--- config.mk ---
export PLATFORM = ihp-sg13g2
export DESIGN_NAME = alu_arith_32_flat
export DESIGN_NICKNAME = d
export VERILOG_FILES = /design/src/rtl/alu_arith_32_if.sv /design/src/rtl/alu_arith_32.sv /design/src/flat_wrapper.sv
export SDC_FILE = /design/constraint.sdc
export NUM_CORES = 1
export LEC_CHECK = 0
export BUFFER_PORTS_ARGS = -buffer_cell sg13g2_buf_2
export CAP_MARGIN = 20
export CORE_MARGIN = 20
export CORE_UTILIZATION = 45
export DETAILED_ROUTE_END_ITERATION = 7
export SYNTH_ARGS = -nofsm -noshare
export SYNTH_HDL_FRONTEND = slang
export SYNTH_SLANG_ARGS = --single-unit
--- constraint.sdc ---
create_clock -name clk -period 4.7 [get_ports clk]
set_input_delay 0.47 -clock clk [delete_from_list [all_inputs] [get_ports clk]]
set_output_delay 0.47 -clock clk [all_outputs]
set_load 0.01 [all_outputs]
--- src/rtl/alu_arith_32_if.sv ---
// Operand/result bundle for alu_arith_32: request fields in, registered result and flags out.
interface alu_arith_32_if;
  logic        in_valid;
  logic [31:0] a;
  logic [31:0] b;
  logic [2:0]  op;
  logic [31:0] res;
  logic        out_valid;
  logic        zero;
  logic        carry;
  logic        ovf;

  modport master (output in_valid, a, b, op,
                  input  res, out_valid, zero, carry, ovf);
  modport slave  (input  in_valid, a, b, op,
                  output res, out_valid, zero, carry, ovf);
endinterface

--- src/rtl/alu_arith_32.sv ---
// Single-cycle 32-bit arithmetic unit: ADD/SUB/INC/DEC on one shared adder, signed SLT/SGT,
// registered result and flags.
module alu_arith_32 #(
  parameter logic [31:0] STEP = 32'd4
) (
  input logic         clk,
  input logic         rst_n,
  alu_arith_32_if.slave bus
);

  typedef struct packed {
    logic [31:0] res;
    logic        zero;
    logic        carry;
    logic        ovf;
  } rsp_t;

  rsp_t        rsp_nx, rsp_q;
  logic        out_valid_q;
  logic        sub;
  logic [31:0] opb, opb_x;
  logic [32:0] sum;
  logic        lt, gt;

  // op[2] swaps b for STEP; op[0] turns the add into a two's-complement subtract.
  assign sub   = bus.op[0];
  assign opb   = bus.op[2] ? STEP : bus.b;
  assign opb_x = opb ^ {32{sub}};
  assign sum   = {1'b0, bus.a} + {1'b0, opb_x} + {32'b0, sub};

  // Direct signed compare, so overflow of a-b cannot corrupt the result.
  assign lt = $signed(bus.a) < $signed(bus.b);
  assign gt = $signed(bus.a) > $signed(bus.b);

  always_comb begin
    rsp_nx = '0;
    case (bus.op)
      3'b000, 3'b001, 3'b100, 3'b101: begin
        rsp_nx.res   = sum[31:0];
        rsp_nx.carry = sum[32];
        rsp_nx.ovf   = (bus.a[31] == opb_x[31]) && (sum[31] != bus.a[31]);
      end
      3'b010:  rsp_nx.res = {31'b0, lt};
      3'b011:  rsp_nx.res = {31'b0, gt};
      default: rsp_nx.res = '0;
    endcase
    rsp_nx.zero = (rsp_nx.res == 32'd0);
  end

  always_ff @(posedge clk or negedge rst_n) begin
    if (!rst_n) begin
      rsp_q       <= '0;
      out_valid_q <= 1'b0;
    end else begin
      out_valid_q <= bus.in_valid;
      if (bus.in_valid) rsp_q <= rsp_nx;
    end
  end

  assign bus.res       = rsp_q.res;
  assign bus.zero      = rsp_q.zero;
  assign bus.carry     = rsp_q.carry;
  assign bus.ovf       = rsp_q.ovf;
  assign bus.out_valid = out_valid_q;

endmodule

--- src/flat_wrapper.sv ---
// flat-port wrapper written by rule: the top's interface ports become plain ports
module alu_arith_32_flat 
#(
  parameter logic [31:0] STEP = 32'd4
)
  (clk, rst_n, bus_in_valid, bus_a, bus_b, bus_op, bus_res, bus_out_valid, bus_zero, bus_carry, bus_ovf);
  alu_arith_32_if bus_i ();
  input logic clk;
  input logic rst_n;
  input wire logic [$bits(bus_i.in_valid)-1:0] bus_in_valid;
  input wire logic [$bits(bus_i.a)-1:0] bus_a;
  input wire logic [$bits(bus_i.b)-1:0] bus_b;
  input wire logic [$bits(bus_i.op)-1:0] bus_op;
  output wire logic [$bits(bus_i.res)-1:0] bus_res;
  output wire logic [$bits(bus_i.out_valid)-1:0] bus_out_valid;
  output wire logic [$bits(bus_i.zero)-1:0] bus_zero;
  output wire logic [$bits(bus_i.carry)-1:0] bus_carry;
  output wire logic [$bits(bus_i.ovf)-1:0] bus_ovf;
  assign bus_i.in_valid = bus_in_valid;
  assign bus_i.a = bus_a;
  assign bus_i.b = bus_b;
  assign bus_i.op = bus_op;
  assign bus_res = bus_i.res;
  assign bus_out_valid = bus_i.out_valid;
  assign bus_zero = bus_i.zero;
  assign bus_carry = bus_i.carry;
  assign bus_ovf = bus_i.ovf;
  alu_arith_32 #(.STEP(STEP)) u_core (.clk(clk), .rst_n(rst_n), .bus(bus_i));
endmodule
# ---- Word level (Yosys, flattened, before mapping)
# Index checks and enable logic that the tools add are counted.
dict set report totals {
  out_inout_bits 36
  in_bits 70
  regBits 36
  word_cells 24
}
dict set report classes {
  reduce_logical 4
  bitwise_logic 1
  n_addsub 2
  n_eq_ne 7
  n_lt_le_gt_ge 2
  mux 3
}
# operator n
set ops {}
lappend ops {{32-bit one-hot mux with 3 select lines} 1}
lappend ops {{32-bit by 32-bit adder with 33-bit output} 1}
lappend ops {{33-bit by 1-bit adder with 33-bit output} 1}
lappend ops {{32-bit > comparator} 1}
lappend ops {{32-bit logical NOT} 1}
lappend ops {{32-bit less-than comparator} 1}
lappend ops {{32-bit 2-to-1 mux} 1}
lappend ops {{32-bit bitwise XOR} 1}
lappend ops {{3-bit by 2-bit == test with 1-bit output, second input constant} 2}
lappend ops {{3-bit == test, second input constant} 2}
lappend ops {{4-bit OR reduction} 1}
lappend ops {{3-bit by 1-bit == test with 1-bit output, second input constant} 1}
lappend ops {{3-bit logical NOT} 1}
lappend ops {{2-bit 2-to-1 mux} 1}
lappend ops {{1-bit == test} 1}
lappend ops {{1-bit logical AND} 1}
lappend ops {{1-bit inequality test} 1}

# ---- Depth between registers and ports, before layout
# Gate-level depths: netlist of run 1.
dict set report depth {
  depth_word 7
  depth_mapped 20
  ltp_nobuf 13
}

# ---- Worst setup path before layout of run 1
# OpenSTA, ideal clock, no wires.
dict set report synth_timing {
  path_type {input-to-reg}
  from {input port bus_op[0]}
  to {register u_core.rsp_q (netlist bit u_core.bus.zero)}
  path_buffers 4
  slack_ns 2.179
  stages 16
  arrival_time_ns 2.392
  required_time_ns 4.571
  setup_ns 0.129
  cell_sequence {buf_8 buf_8 xnor2_1 a22oi_1 nand4_1 nor3_2 a22oi_1 buf_4 a221oi_1 nor4_1 or4_1 buf_4 and2_1 nor4_2 nand4_1 o21ai_1}
}
dict set report synth_via {
  elab_chain_cells 5
  word_cells_on_any_way 12
  cone_classes {add/sub (2); eq/ne (5); mux (1); bitwise (1); reduce/logical (3)}
}
# element line_no
set synth_rtl {}
lappend synth_rtl {{start: declaration} flat_wrapper.sv:13} ;# input wire logic [$bits(bus_i.op)-1:0] bus_op;
lappend synth_rtl {{32-bit bitwise XOR} alu_arith_32.sv:28} ;# assign opb_x = opb ^ {32{sub}};
lappend synth_rtl {{32-bit by 32-bit adder with 33-bit output} alu_arith_32.sv:29} ;# assign sum = {1'b0, bus.a} + {1'b0, opb_x} + {32'b0, sub};
lappend synth_rtl {{33-bit by 1-bit adder with 33-bit output} alu_arith_32.sv:29}
lappend synth_rtl {{32-bit one-hot mux with 3 select lines (*)} alu_arith_32.sv:37} ;# case (bus.op)
lappend synth_rtl {{32-bit logical NOT (*)} alu_arith_32.sv:47} ;# rsp_nx.zero = (rsp_nx.res == 32'd0);
lappend synth_rtl {{end signal: assignment} alu_arith_32.sv:56} ;# if (bus.in_valid) rsp_q <= rsp_nx;
lappend synth_rtl {{end: declaration} alu_arith_32.sv:18} ;# rsp_t rsp_nx, rsp_q;
# Mark *: on every way between the ends. The rest lies on a longest branch, timed or not.
# A chain may end at the register's enable or synchronous reset.

# ---- Worst setup path in the final report of run 1
dict set report layout_timing {
  from {input port bus_op[2]}
  to {register u_core.rsp_q (netlist bit u_core.bus.zero)}
}
dict set report layout_via {
  elab_chain_cells 6
  word_cells_on_any_way 13
  cone_classes {add/sub (2); eq/ne (5); mux (2); bitwise (1); reduce/logical (3)}
}
# element line_no
set layout_rtl {}
lappend layout_rtl {{32-bit 2-to-1 mux} alu_arith_32.sv:27} ;# assign opb = bus.op[2] ? STEP : bus.b;
lappend layout_rtl {{32-bit bitwise XOR} alu_arith_32.sv:28}
lappend layout_rtl {{32-bit by 32-bit adder with 33-bit output} alu_arith_32.sv:29}
lappend layout_rtl {{33-bit by 1-bit adder with 33-bit output} alu_arith_32.sv:29}
lappend layout_rtl {{32-bit one-hot mux with 3 select lines (*)} alu_arith_32.sv:37}
lappend layout_rtl {{32-bit logical NOT (*)} alu_arith_32.sv:47}
# Marks and branches as above.

==> impl.org, run 1 <==
** Run status
- Outcome :: finished clean

** STA
- The clock period could shrink to 3260 ps.
- In the final timing run, aggregate negative setup slack is 0 ps.
- Setup violations remaining at the end of the flow were counted as 0.
- In this run the tightest slew margin relative to its limit is 81.4%.
- The max-fanout violation count came to 0.
- Maximum clock rate :: 0.307 GHz
- Final setup margin :: 1440 ps
- Pins over their slew limit :: 0
- Final period utilization :: 69.4%
- On the final layout, the worst clock skew is 0 ps.
- Setup repair after global routing left no endpoint under its margin.
- The number of endpoints with negative hold slack in the final report came to 0.
- For the pin with the worst max-slew slack, the measured transition is 466 ps.

** Setup path
- FF-to-FF Start :: u_core.bus.res[5]
- Critical Path RT :: 4740 ps
- The endpoint identified for the worst register-to-register timing path is u_core.bus.res[5].
- Nature of the critical path endpoint :: flop
- The critical path in this run is classified as primary input to flop.
- Counting cells, the worst reg-to-reg path comes to 2.
- Along the worst path, the maximum fanout reaches 8.
- Worst Path Arrival :: 3300 ps
- Launching element type of the critical path :: primary input
- Destination of the critical timing path :: u_core.bus.zero
- CP startpoint :: bus_op[2]
- In this run the register-to-register setup slack is 4200 ps.

** Clocking
- Clock sink count :: 36
- Buffers inserted to repair hold after CTS numbered 0.
- Clock Latency Late Sink :: 170 ps
- Inserted Clock Buffers :: 9
- Clock-pin slew on the worst setup and hold paths :: 30 ps
- Buffers inserted during post-CTS setup optimization :: 0
- No sink is reached through more buffers than the 2 on the longest clock path.
- Once the clock tree was built, the resizer swapped 0 gates to a different size.
- CTS placed an instance of buf_8 at the clock tree root.
- TritonCTS built the clock tree.
- The clock tree synthesis step divided the H-tree into 3 levels.

** Worst hold path
- The min-delay analysis places its worst path in the category flop to flop.

** Detailed routing
- Post-route ant nets :: 0
- Final routed wire length divided by cell count :: 25.9 um
- Count of unresolved DRC violations after routing :: 0
- Number of search-and-repair iterations in the first detailed-routing pass :: 4
- DRC marker count from the first detailed-route iteration :: 418
- Across all layers, the routed design uses 7681 vias.
- Total Routed Length :: 30600 um
- Detailed-route vias per instance :: 6.51

** Run
- Max cap viols :: 0

** Die
- Num ports :: 106
- The total area inside the core boundary comes to 0.0259 mm^2.
- Initial core utilization :: 46.5%
- In this run the vertical extent of the chip is 204 um.
- Floorplan die area :: 0.0415 mm^2
- In this run the core area contains 42 standard-cell rows.
- During tapcell insertion the tool placed 0 well taps.
- Die Span X :: 204 um

** Synthesis
- Each instance of the synthesized netlist takes up on average 11.1 um^2.
- Synth unique cells :: 34
- Count of mapped cells out of synthesis :: 1081
- Main flop type after synthesis :: dfrbpq_1
- Netlist area before placement :: 0.0120 mm^2
- Proportion of synthesized chip area in sequential cells :: 14.6%
- Synthesized Nets :: 1151
- Among all cell types in the netlist, the one instantiated most often is o21ai_1.
- Largest cells by area after synthesis :: dfrbpq_1 15%, o21ai_1 10%, xnor2_1 9.6%, nand2_1 6.4%, a21oi_1 5.2%
- For this run, the number of Yosys warnings is 1.
- Post-synth top area share :: 14.6%
- Top cells by instance count after synthesis :: 138 x o21ai_1, 107 x nand2_1, 80 x xnor2_1
- Number of synthesized register bits :: 36
- Summed over all instances, the cell type with the most area after synthesis is dfrbpq_1.

** Final layout
- Total non-filler cell area in the finished layout :: 0.0129 mm^2
- Layout filler cell count :: 1709
- The post-route netlist has 10.3% of its cells at a drive strength greater than 1.
- The area growth from synthesis to layout is 7.15%.
- Final net count :: 1248
- 0 antenna diodes ended up in the layout.
- Once layout is complete, the utilization of the core stands at 49.8%.

** Global routing
- The initial antenna violation count was 0.
- Pin count of the biggest net entering global routing :: 9
- After global routing the overflow that remains totals 0.
- Via count of the first global-routing pass :: 7671
- The first global-routing pass estimated 47700 um of wire.
- Global routing used 9.50% of the available tracks across all layers.

** Power
- The design draws 1.29 mW.
- Leak :: 846 nW
- Across the VDD grid, the largest voltage drop is 905 uV.
- Power density over cell area :: 99.8 mW/mm^2

** Placement
- Port Buffer Count :: 105
- Before CTS, the worst setup slack after placement is 1340 ps.
- After detailed placement, the total cell area comes to 0.0127 mm^2.
- The wire-length estimate of the detail-placed layout is 25900 um.
- The congestion estimate from routability-driven global placement came to 0.521.
-- kinds of logic after synthesis --
| logic type | count (synthesis) | synth area share (%) |
|---|---|---|
| DFF | 36 | 14.6 |
| and+or+nand+nor | 485 | 35.8 |
| AOI/OAI and AO/OA | 304 | 25.7 |
| muxes | 17 | 2.56 |
| xor gates and xnor gates | 99 | 11.9 |
| buffers and inverters | 140 | 9.37 |
-- state kept, by name, summed over array words and instances, names as in the netlist --
name                  flops
u_core.bus.ovf            1
u_core.bus.carry          1
u_core.bus.out_valid      1
u_core.bus.res           32
u_core.bus.zero           1
-- cells in the final DEF, fill, tap and decap left out, types with 16 or more instances in the layout --
| cell type | n |
|---|---|
| a21o_1 | 33 |
| a21oi_1 | 69 |
| a221oi_1 | 29 |
| a22oi_1 | 34 |
| and2_1 | 32 |
| buf_1 | 80 |
| buf_2 | 105 |
| dfrbpq_1 | 36 |
| inv_1 | 45 |
| mux2_1 | 17 |
| nand2_1 | 107 |
| nand2b_1 | 69 |
| nand3_1 | 37 |
| nand4_1 | 16 |
| nor2_1 | 78 |
| nor2b_1 | 50 |
| nor3_1 | 21 |
| o21ai_1 | 138 |
| or2_1 | 21 |
| xnor2_1 | 80 |
| xor2_1 | 19 |
-- where the power goes --
group / switching, mW / total (mW) / internal, mW
sequential: 0.0190 / 0.500 / 0.481
combinational: 0.332 / 0.563 / 0.231
clock: 0.0812 / 0.225 / 0.143
total: 0.432 / 1.29 / 0.855
-- critical path, stage by stage --
cell and delay, ps:
buf_2 110, buf_1 180, buf_1 180, buf_1 180, buf_1 190, buf_1 200, buf_1 200, nand2b_1 130
xnor2_1 120, nand2b_1 100, a21o_1 120, a21oi_1 90, o21ai_1 100, nand2_1 60, a21oi_1 60, or4_1 300
and2_1 110, nor4_2 180, nand4_1 120, o21ai_1 100
-- metal layers --
layer	vias to the layer above	track usage [%]	wire [um]
Metal3	168	17.2	15400
Metal4	2	0	982
Metal1	3935	-	-
Metal2	3576	21.2	14300
Metal5	-	0	13
-- worst min path at each step --
stage                       startpoint            endpoint  slack [ps]  depth (start not counted)
floorplan               u_core.bus.ovf      u_core.bus.ovf         290                          2
global placement     u_core.bus.res[3]   u_core.bus.res[3]         280                          2
detailed placement  u_core.bus.res[11]  u_core.bus.res[11]         280                          2
CTS                 u_core.bus.res[11]  u_core.bus.res[11]         290                          2
global route        u_core.bus.res[17]  u_core.bus.res[17]         300                          2
finish              u_core.bus.res[11]  u_core.bus.res[11]         290                          2
-- metrics by stage --
step | hold slack [ps] | instances
finish | 287 | 1180
global route | 298 | 1180
CTS | 288 | 1180
detailed placement | 280 | 1167
global placement | 280 | 1167
floorplan | 293 | 1081
-- cell type report --
type | count | area [um^2] | area share (%)
clock buffers | 9 | 212 | 1.64
clock inverters | 4 | 21.8 | 0.169
inverters | 41 | 223 | 1.73
multi-input cells | 905 | 9160 | 70.9
repair buffers | 185 | 1530 | 11.9
flip-flops and latches | 36 | 1760 | 13.7
Note: power is estimated with default switching activity, not from simulation.
==> inputs of run 2 (changes only) <==
--- a/config.mk
+++ b/config.mk
@@ -5,11 +5,13 @@
 export SDC_FILE = /design/constraint.sdc
 export NUM_CORES = 1
 export LEC_CHECK = 0
+export ABC_AREA = 1
 export BUFFER_PORTS_ARGS = -buffer_cell sg13g2_buf_2
 export CAP_MARGIN = 20
 export CORE_MARGIN = 20
 export CORE_UTILIZATION = 45
 export DETAILED_ROUTE_END_ITERATION = 7
+export PLACE_DENSITY = 0.67
 export SYNTH_ARGS = -nofsm -noshare
 export SYNTH_HDL_FRONTEND = slang
 export SYNTH_SLANG_ARGS = --single-unit
==> constraint.sdc (replaced) <==
create_clock -name clk -period 3.12 [get_ports clk]
set_input_delay 0.312 -clock clk [delete_from_list [all_inputs] [get_ports clk]]
set_output_delay 0.312 -clock clk [all_outputs]
set_load 0.01 [all_outputs]
==> run 2 against run 1 <==
Global-route usage decreased by 0.87 points. Sequential power increased by 42%. Register-to-register slack lost 1500 ps. Total power increased by 17%. Sequential share of layout area grew 5.5 points. Largest power group is now registers. Utilization up 8.0 points. Clock power up 8%. Combinational power is 2% lower. Clock skew did not move. Critical path depth rose by 17. Routed wire length fell by 41%. Count of clock-buffer cells in the layout did not move.
==> impl.org, run 2 <==
** Run status
- Outcome :: finished clean

** Detailed routing
- Count of vias placed by the detailed router :: 4857
- Before antenna repair, the detailed router went through 4 iterations.
- In the final routing, the length of wire on Metal2 measures 9250 um.
- Metal3 Wirelength :: 8090 um
- For this block, the initial DRC count from the detailed router was 209.
- Total Routed Length :: 18100 um
- The routed design uses 804 um of Metal4 wire.
- Count of unresolved DRC violations after routing :: 0
- Dividing the detail-routed wire length by the instance count gives 20.7 um.
- After detailed routing, the number of vias per cell comes to 5.53.
- The count of nets left with antenna violations once routing finished came out at 0.

** Final layout
- Total non-filler cell area in the finished layout :: 0.00921 mm^2
- Of the cells placed in the final design, the portion with a size suffix greater than 1 is 20.2%.
- 0 antenna diodes ended up in the layout.
- Leading cell types in the layout, fill and taps excluded :: 106 x nor2_1, 103 x buf_2, 96 x nand2_1
- Layout-stage area growth over the synthesis result :: 24.6%
- Most common library cell in the layout ignoring fill and taps :: nor2_1
- In the final design database the tool counted 946 nets.
- The register with the most flip-flops in the layout has 32 of them.

** STA
- The number of endpoints with negative hold slack in the final report was 0.
- RSZ-0062 raised after global routing :: true
- Pins over their slew limit :: 0
- For the pin with the worst max-slew slack, the measured transition is 272 ps.
- Final setup violation count :: 0
- Maximum clock rate :: 0.332 GHz
- Max transition margin :: 89.1%
- Setup clock skew after layout :: 0 ps
- Final critical path time including I/O delays and setup :: 3010 ps
- Number of max-fanout violations in the final report :: 0
- Dividing the final minimum period by the clock period gives 96.5%.
- Worst-case hold slack :: 220 ps

** Setup path
- Among the stages of the critical path, the cell type that occurs most often is nand2_2.
- Across all register-to-register paths, the minimum setup slack is 2690 ps.
- Critical Path RT :: 3240 ps
- For the worst setup path, the data arrival time is 3130 ps.
- Of all nets on the critical path, the largest fanout is 4.
- Slowest CP cell :: xor2_1
- On the worst path, the slowest cell contributes a delay of 140 ps.
- FF-to-FF Start :: u_core.bus.res[27]
- CP startpoint :: bus_op[2]
- STA classifies the critical path startpoint as a primary input.
- Nature of the critical path endpoint :: flop
- Cell count of the worst reg-to-reg path :: 2
- Endpoint of the worst register-to-register path :: u_core.bus.res[27]
- The worst setup path is of the primary input to flop kind.

** Synthesis
- In the post-synthesis netlist, the biggest area contributors are dfrbpq_1 24%, nor2_1 11%, nand2_1 10%, a21oi_1 7.4%, inv_1 6.5%.
- Each instance of the synthesized netlist takes up on average 10.9 um^2.
- Synthesis handed over a netlist of 677 instances.
- Most instantiated library cell after synthesis :: nor2_1
- Among all flip-flop cells after synthesis, the most frequent one is dfrbpq_1.
- Yosys warning count :: 1
- By count the netlist is led by 112 x nor2_1, 103 x nand2_1, 88 x inv_1.
- Post-synth top area share :: 23.9%
- Summed over all instances, the cell type with the most area after synthesis is dfrbpq_1.
- Proportion of synthesized chip area in sequential cells :: 23.9%
- The number of nets in the synthesized netlist is 747.
- Synthesis instantiated 31 different standard cells from the library.
- Synthesis inferred 36 register bits.
- Netlist area before placement :: 0.00739 mm^2

** Worst hold path
- Worst hold path startpoint :: bus_in_valid
- The worst hold path terminates at u_core.bus.out_valid.
- Class of the tightest hold or removal check :: primary input to flop
- Counting instances, the worst hold path has a depth of 1.

** Clocking
- Clock Latency Late Sink :: 230 ps
- Clock sink count :: 36
- Buffers inserted during clock tree synthesis total 9.
- The clock passes through at most 2 buffers.
- TritonCTS built the clock tree.
- After clock tree synthesis, the clock-pin slew on the worst setup and hold paths is 40 ps.
- Htree depth :: 3
- Root Buffer Master :: buf_4

** Power
- Power density over cell area :: 164 mW/mm^2
- The design draws 1.51 mW.
- Leak :: 456 nW
- The worst-case IR drop observed on VDD is 1890 uV.

** Die
- Pin placement for this block handled 106 I/O pins.
- Number of well taps :: 0
- Die Span X :: 168 um
- Floorplan die area :: 0.0283 mm^2
- Number of core rows :: 33
- Initial core utilization :: 46.4%
- In this run the vertical extent of the chip is 168 um.
- Core footprint :: 0.0159 mm^2

** Placement
- The count of buffers added on input and output ports is 105.
- Once detailed placement completed, the half-perimeter wirelength came to 15400 um.
- Final weighted congestion in routability-driven placement :: 0.540
- Summing all placed instances gives a cell area of 0.00880 mm^2.

** Global routing
- The number of global-route vias before repair is 4729.
- Total GRT Usage :: 8.64%
- Pin count of the biggest net entering global routing :: 9
- First-pass GRT wire length :: 28400 um
- Global route overflow :: 0
- The initial antenna violation count came to 0.

** Run
- Max-cap violations in this run came to 0.
[run 2: repair_timing]
item                                    in CTS  in global routing
endpoints found under the setup margin       0                 10
setup buffers                                0                 15
hold buffers                                 0                  0
endpoints found under the hold margin        0                  0
gates resized for setup                      0                 22
[run 2: kinds of logic (layout without fill, tap and decap cells)]
logic type             count (synthesis)  in the layout  synth area share, %
flip-flops                            36             36                 23.9
AO/OA/AOI/OAI                         98             98                 12.6
multiplexers                           7              7                 1.72
XOR/XNOR                              34             34                 6.68
buffers and inverters                105            306                 9.30
AND/OR/NAND/NOR                      397            397                 45.9
[run 2: cell type report]
type                    count  area [um^2]
clock buffers               9          131
inverters                  90          532
repair buffers            203         1770
multi-input cells         536         5000
fillers                   982         6720
clock inverters             4         21.8
flip-flops and latches     36         1760
[run 2: critical path, delay by kind of cell]
| kind | cells | cell delay, ps |
|---|---|---|
| buffers and inverters | 2 | 160 |
| XOR/XNOR | 2 | 260 |
| AND/OR/NAND/NOR | 33 | 2390 |
[run 2: worst max-delay path by stage]
stage / cells after the start / to / slack [ps]
global placement: 36 / u_core.bus.zero / -110
CTS: 36 / u_core.bus.zero / 30
global route: 36 / u_core.bus.zero / -170
floorplan: 36 / u_core.bus.zero / 280
detailed placement: 36 / u_core.bus.zero / -180
finish: 37 / u_core.bus.zero / 110
[run 2: routing by layer]
layer   track usage [%]  vias up  part of all wire [%]
Metal5                0        -                     0
Metal1                -     2600                     -
Metal3             14.0      143                    45
Metal2             21.5     2114                    51
Metal4                0        0                   4.4
[run 2: power breakdown]
group	switching (mW)	total, mW	internal, mW
sequential	0.0182	0.710	0.692
clock	0.134	0.244	0.110
combinational	0.306	0.554	0.247
total	0.459	1.51	1.05
[run 2: stage by stage]
step	cells	TNS (ps)	setup slack, ps	util [%]
detailed placement	850	-566	-176	55.2
CTS	863	0	34.9	56.2
global placement	850	-118	-108	55.2
finish	878	0	111	57.8
floorplan	677	0	282	-
global route	878	-364	-166	57.8
==> inputs of run 3 (changes only) <==
--- a/config.mk
+++ b/config.mk
@@ -8,7 +8,6 @@
 export ABC_AREA = 1
 export BUFFER_PORTS_ARGS = -buffer_cell sg13g2_buf_2
 export CAP_MARGIN = 20
-export CORE_MARGIN = 20
 export CORE_UTILIZATION = 45
 export DETAILED_ROUTE_END_ITERATION = 7
 export PLACE_DENSITY = 0.67
==> run 3 against run 2 <==
Die area shrank 5.9%. Clock skew did not move. Sequential cell count is the same. First-iteration DRC count rose by 48%. Critical endpoint unchanged. Maximum frequency increased by 4.5%.
==> impl.org, run 3 (synthesized netlist as in run 2, its figures left out) <==
** Die
- Number of well taps :: 0
- Vert. Die Dim :: 163 um
- The floorplan has 33 rows.
- Initial core utilization :: 46.4%
- Core footprint :: 0.0159 mm^2
- Die Span X :: 163 um
- Floorplan die area :: 0.0266 mm^2
- 106 I/O pins were placed.

** Detailed routing
- DRC marker count from the first detailed-route iteration :: 309
- Detailed-route vias per instance :: 5.44
- Final routed wire length divided by cell count :: 20.4 um
- Count of unresolved DRC violations after routing :: 0
- The final layout contains routed wiring with a total length of 18000 um.
- Number of search-and-repair iterations in the first detailed-routing pass :: 4
- Once detail routing completed, the nets flagged for antenna violations numbered 0.
- The routed layout has 4789 vias.

** STA
- Final period utilization :: 92.3%
- Maximum clock rate :: 0.347 GHz
- Final critical path time including I/O delays and setup :: 2880 ps
- Tightest Pin Transition :: 269 ps
- Setup clock skew after layout :: 0 ps
- Final setup violation count :: 0
- Number of max-fanout violations in the final report :: 0
- Number of hold violations in the final report :: 0
- The number of slew-limit violations in the final report is 0.
- Max transition margin :: 89.3%
- For the final routed database, the setup TNS stands at 0 ps.

** Final layout
- The library cell used most frequently in the layout, excluding fill and tap cells, is nor2_1.
- Antenna Diode Count :: 0
- Layout-stage area growth over the synthesis result :: 24.5%
- The filler cells instantiated in the layout total 992.
- The top cell types in the final layout, fill and taps aside, are 108 x nor2_1, 102 x buf_2, 99 x buf_1.
- In the final design database the tool counted 948 nets.
- Cells fill 57.8% of the core in the end.
- Share of cells above drive strength 1 :: 19.5%
- The register with the most flip-flops in the layout has 32 of them.
- Non-Filler Instances :: 880

** Power
- Total power for the finished layout comes to 1.50 mW.
- IR drop worst, VDD :: 4200 uV
- Power density over cell area :: 163 mW/mm^2
- Leak :: 455 nW

** Setup path
- Critical path peak fanout :: 3
- Buf+Inv Stages, Crit Path :: 1
- The slowest stage of the critical path belongs to the cell o21ai_1.
- The worst setup path is of the primary input to flop kind.
- For this run, the slowest stage of the critical path takes 160 ps.
- Data on the critical path arrives at its endpoint at 3000 ps.
- Cell class contributing the biggest share of worst-path delay :: simple AND/OR/NAND/NOR gates
- Launching element type of the critical path :: primary input
- Among the stages of the critical path, the cell type that occurs most often is nand2_2.
- STA classifies the critical path endpoint as a flop.
- For the worst setup path, the data required time is 3240 ps.

** Clocking
- Htree depth :: 3
- Inserted Clock Buffers :: 9
- Clock sink count :: 36
- Hold repair after CTS inserted 0 buffers.
- The tree is rooted in a buf_4.
- The later pin in the worst-skew pair is clocked with a latency of 220 ps.
- CTS Buffer Depth :: 2
- Clock-pin slew on the worst setup and hold paths :: 50 ps
- TritonCTS built the clock tree.

** Run
- Max-cap violations in this run came to 0.

** Global routing
- Pin count of the biggest net entering global routing :: 9
- Summed over all layers, the global routing overflow is 0.
- Initial antenna violation count :: 0
- The number of global-route vias before repair is 4791.
- Global routing used 9.20% of the available tracks.
- First-pass GRT wire length :: 28500 um

** Placement
- Final weighted congestion in routability-driven placement :: 0.527
- Once placement completed, the tool counted placed cells totaling 857.
- The wire-length estimate of the detail-placed layout is 15400 um.
- Port Buffer Count :: 105

** Run status
- The run finished with clean final reports.

** Worst hold path
- Class of the tightest hold or removal check :: primary input to asynchronous set/reset pin
## run 3: changes by cell type in the layout (fill, tap and decap cells not counted), sizes merged
cell	change
buf	+2
## run 3: path summary, 6_finish.rpt
check / cells past startpoint / endpoint / slack [ps] / from
setup / recovery: 38 / u_core.bus.zero / 240 / bus_b[2]
hold / removal: 1 / u_core.bus.res[28] / 290 / rst_n
setup reg to reg: 2 / u_core.bus.res[17] / 2680 / u_core.bus.res[17]
hold reg to reg: 2 / u_core.bus.res[2] / 300 / u_core.bus.res[2]
max in group asynchronous: 3 / u_core.bus.res[7] / 2320 / rst_n
min in group clk: 2 / u_core.bus.res[2] / 300 / u_core.bus.res[2]
## run 3: per-stage QoR
step	hold WS, ps	area (um^2)	setup slack [ps]
3_3_place_gp	282	8850	-24.0
2_1_floorplan	293	7390	282
3_5_place_dp	285	8850	-88.8
6_report	293	9200	240
5_1_grt	278	9200	-57.2
4_1_cts	286	9000	134
## run 3: report_power, final
group	switching [mW]	internal, mW
combinational	0.304	0.246
sequential	0.0188	0.692
clock	0.129	0.110
## run 3: final cells by class
cell class	count	area [um^2]	area share, %
clock inverter	4	21.8	0.237
multi-input combinational	536	4980	54.1
inverter	90	532	5.78
timing repair buffer	205	1770	19.3
clock buffer	9	131	1.42
sequential	36	1760	19.2
## run 3: worst reg2reg max path, stage delays in order (launching register included)
cell and delay [ps]:
dfrbpq_1 190, nor2_1 80, a21oi_1 50
## run 3: repair_timing
item | in CTS | in global routing
endpoints found under the hold margin | 0 | 0
resized for setup | 0 | 19
endpoints found under the setup margin | 0 | 8
setup buffers | 0 | 10
## run 3: routing by layer
layer   vias up  wire (um)  GRT usage [%]
Metal1     2602          -              -
Metal2     2063       9170           22.4
Metal3      124       8130           15.1
Metal4        0        677          0.121
Metal5        -          0              0
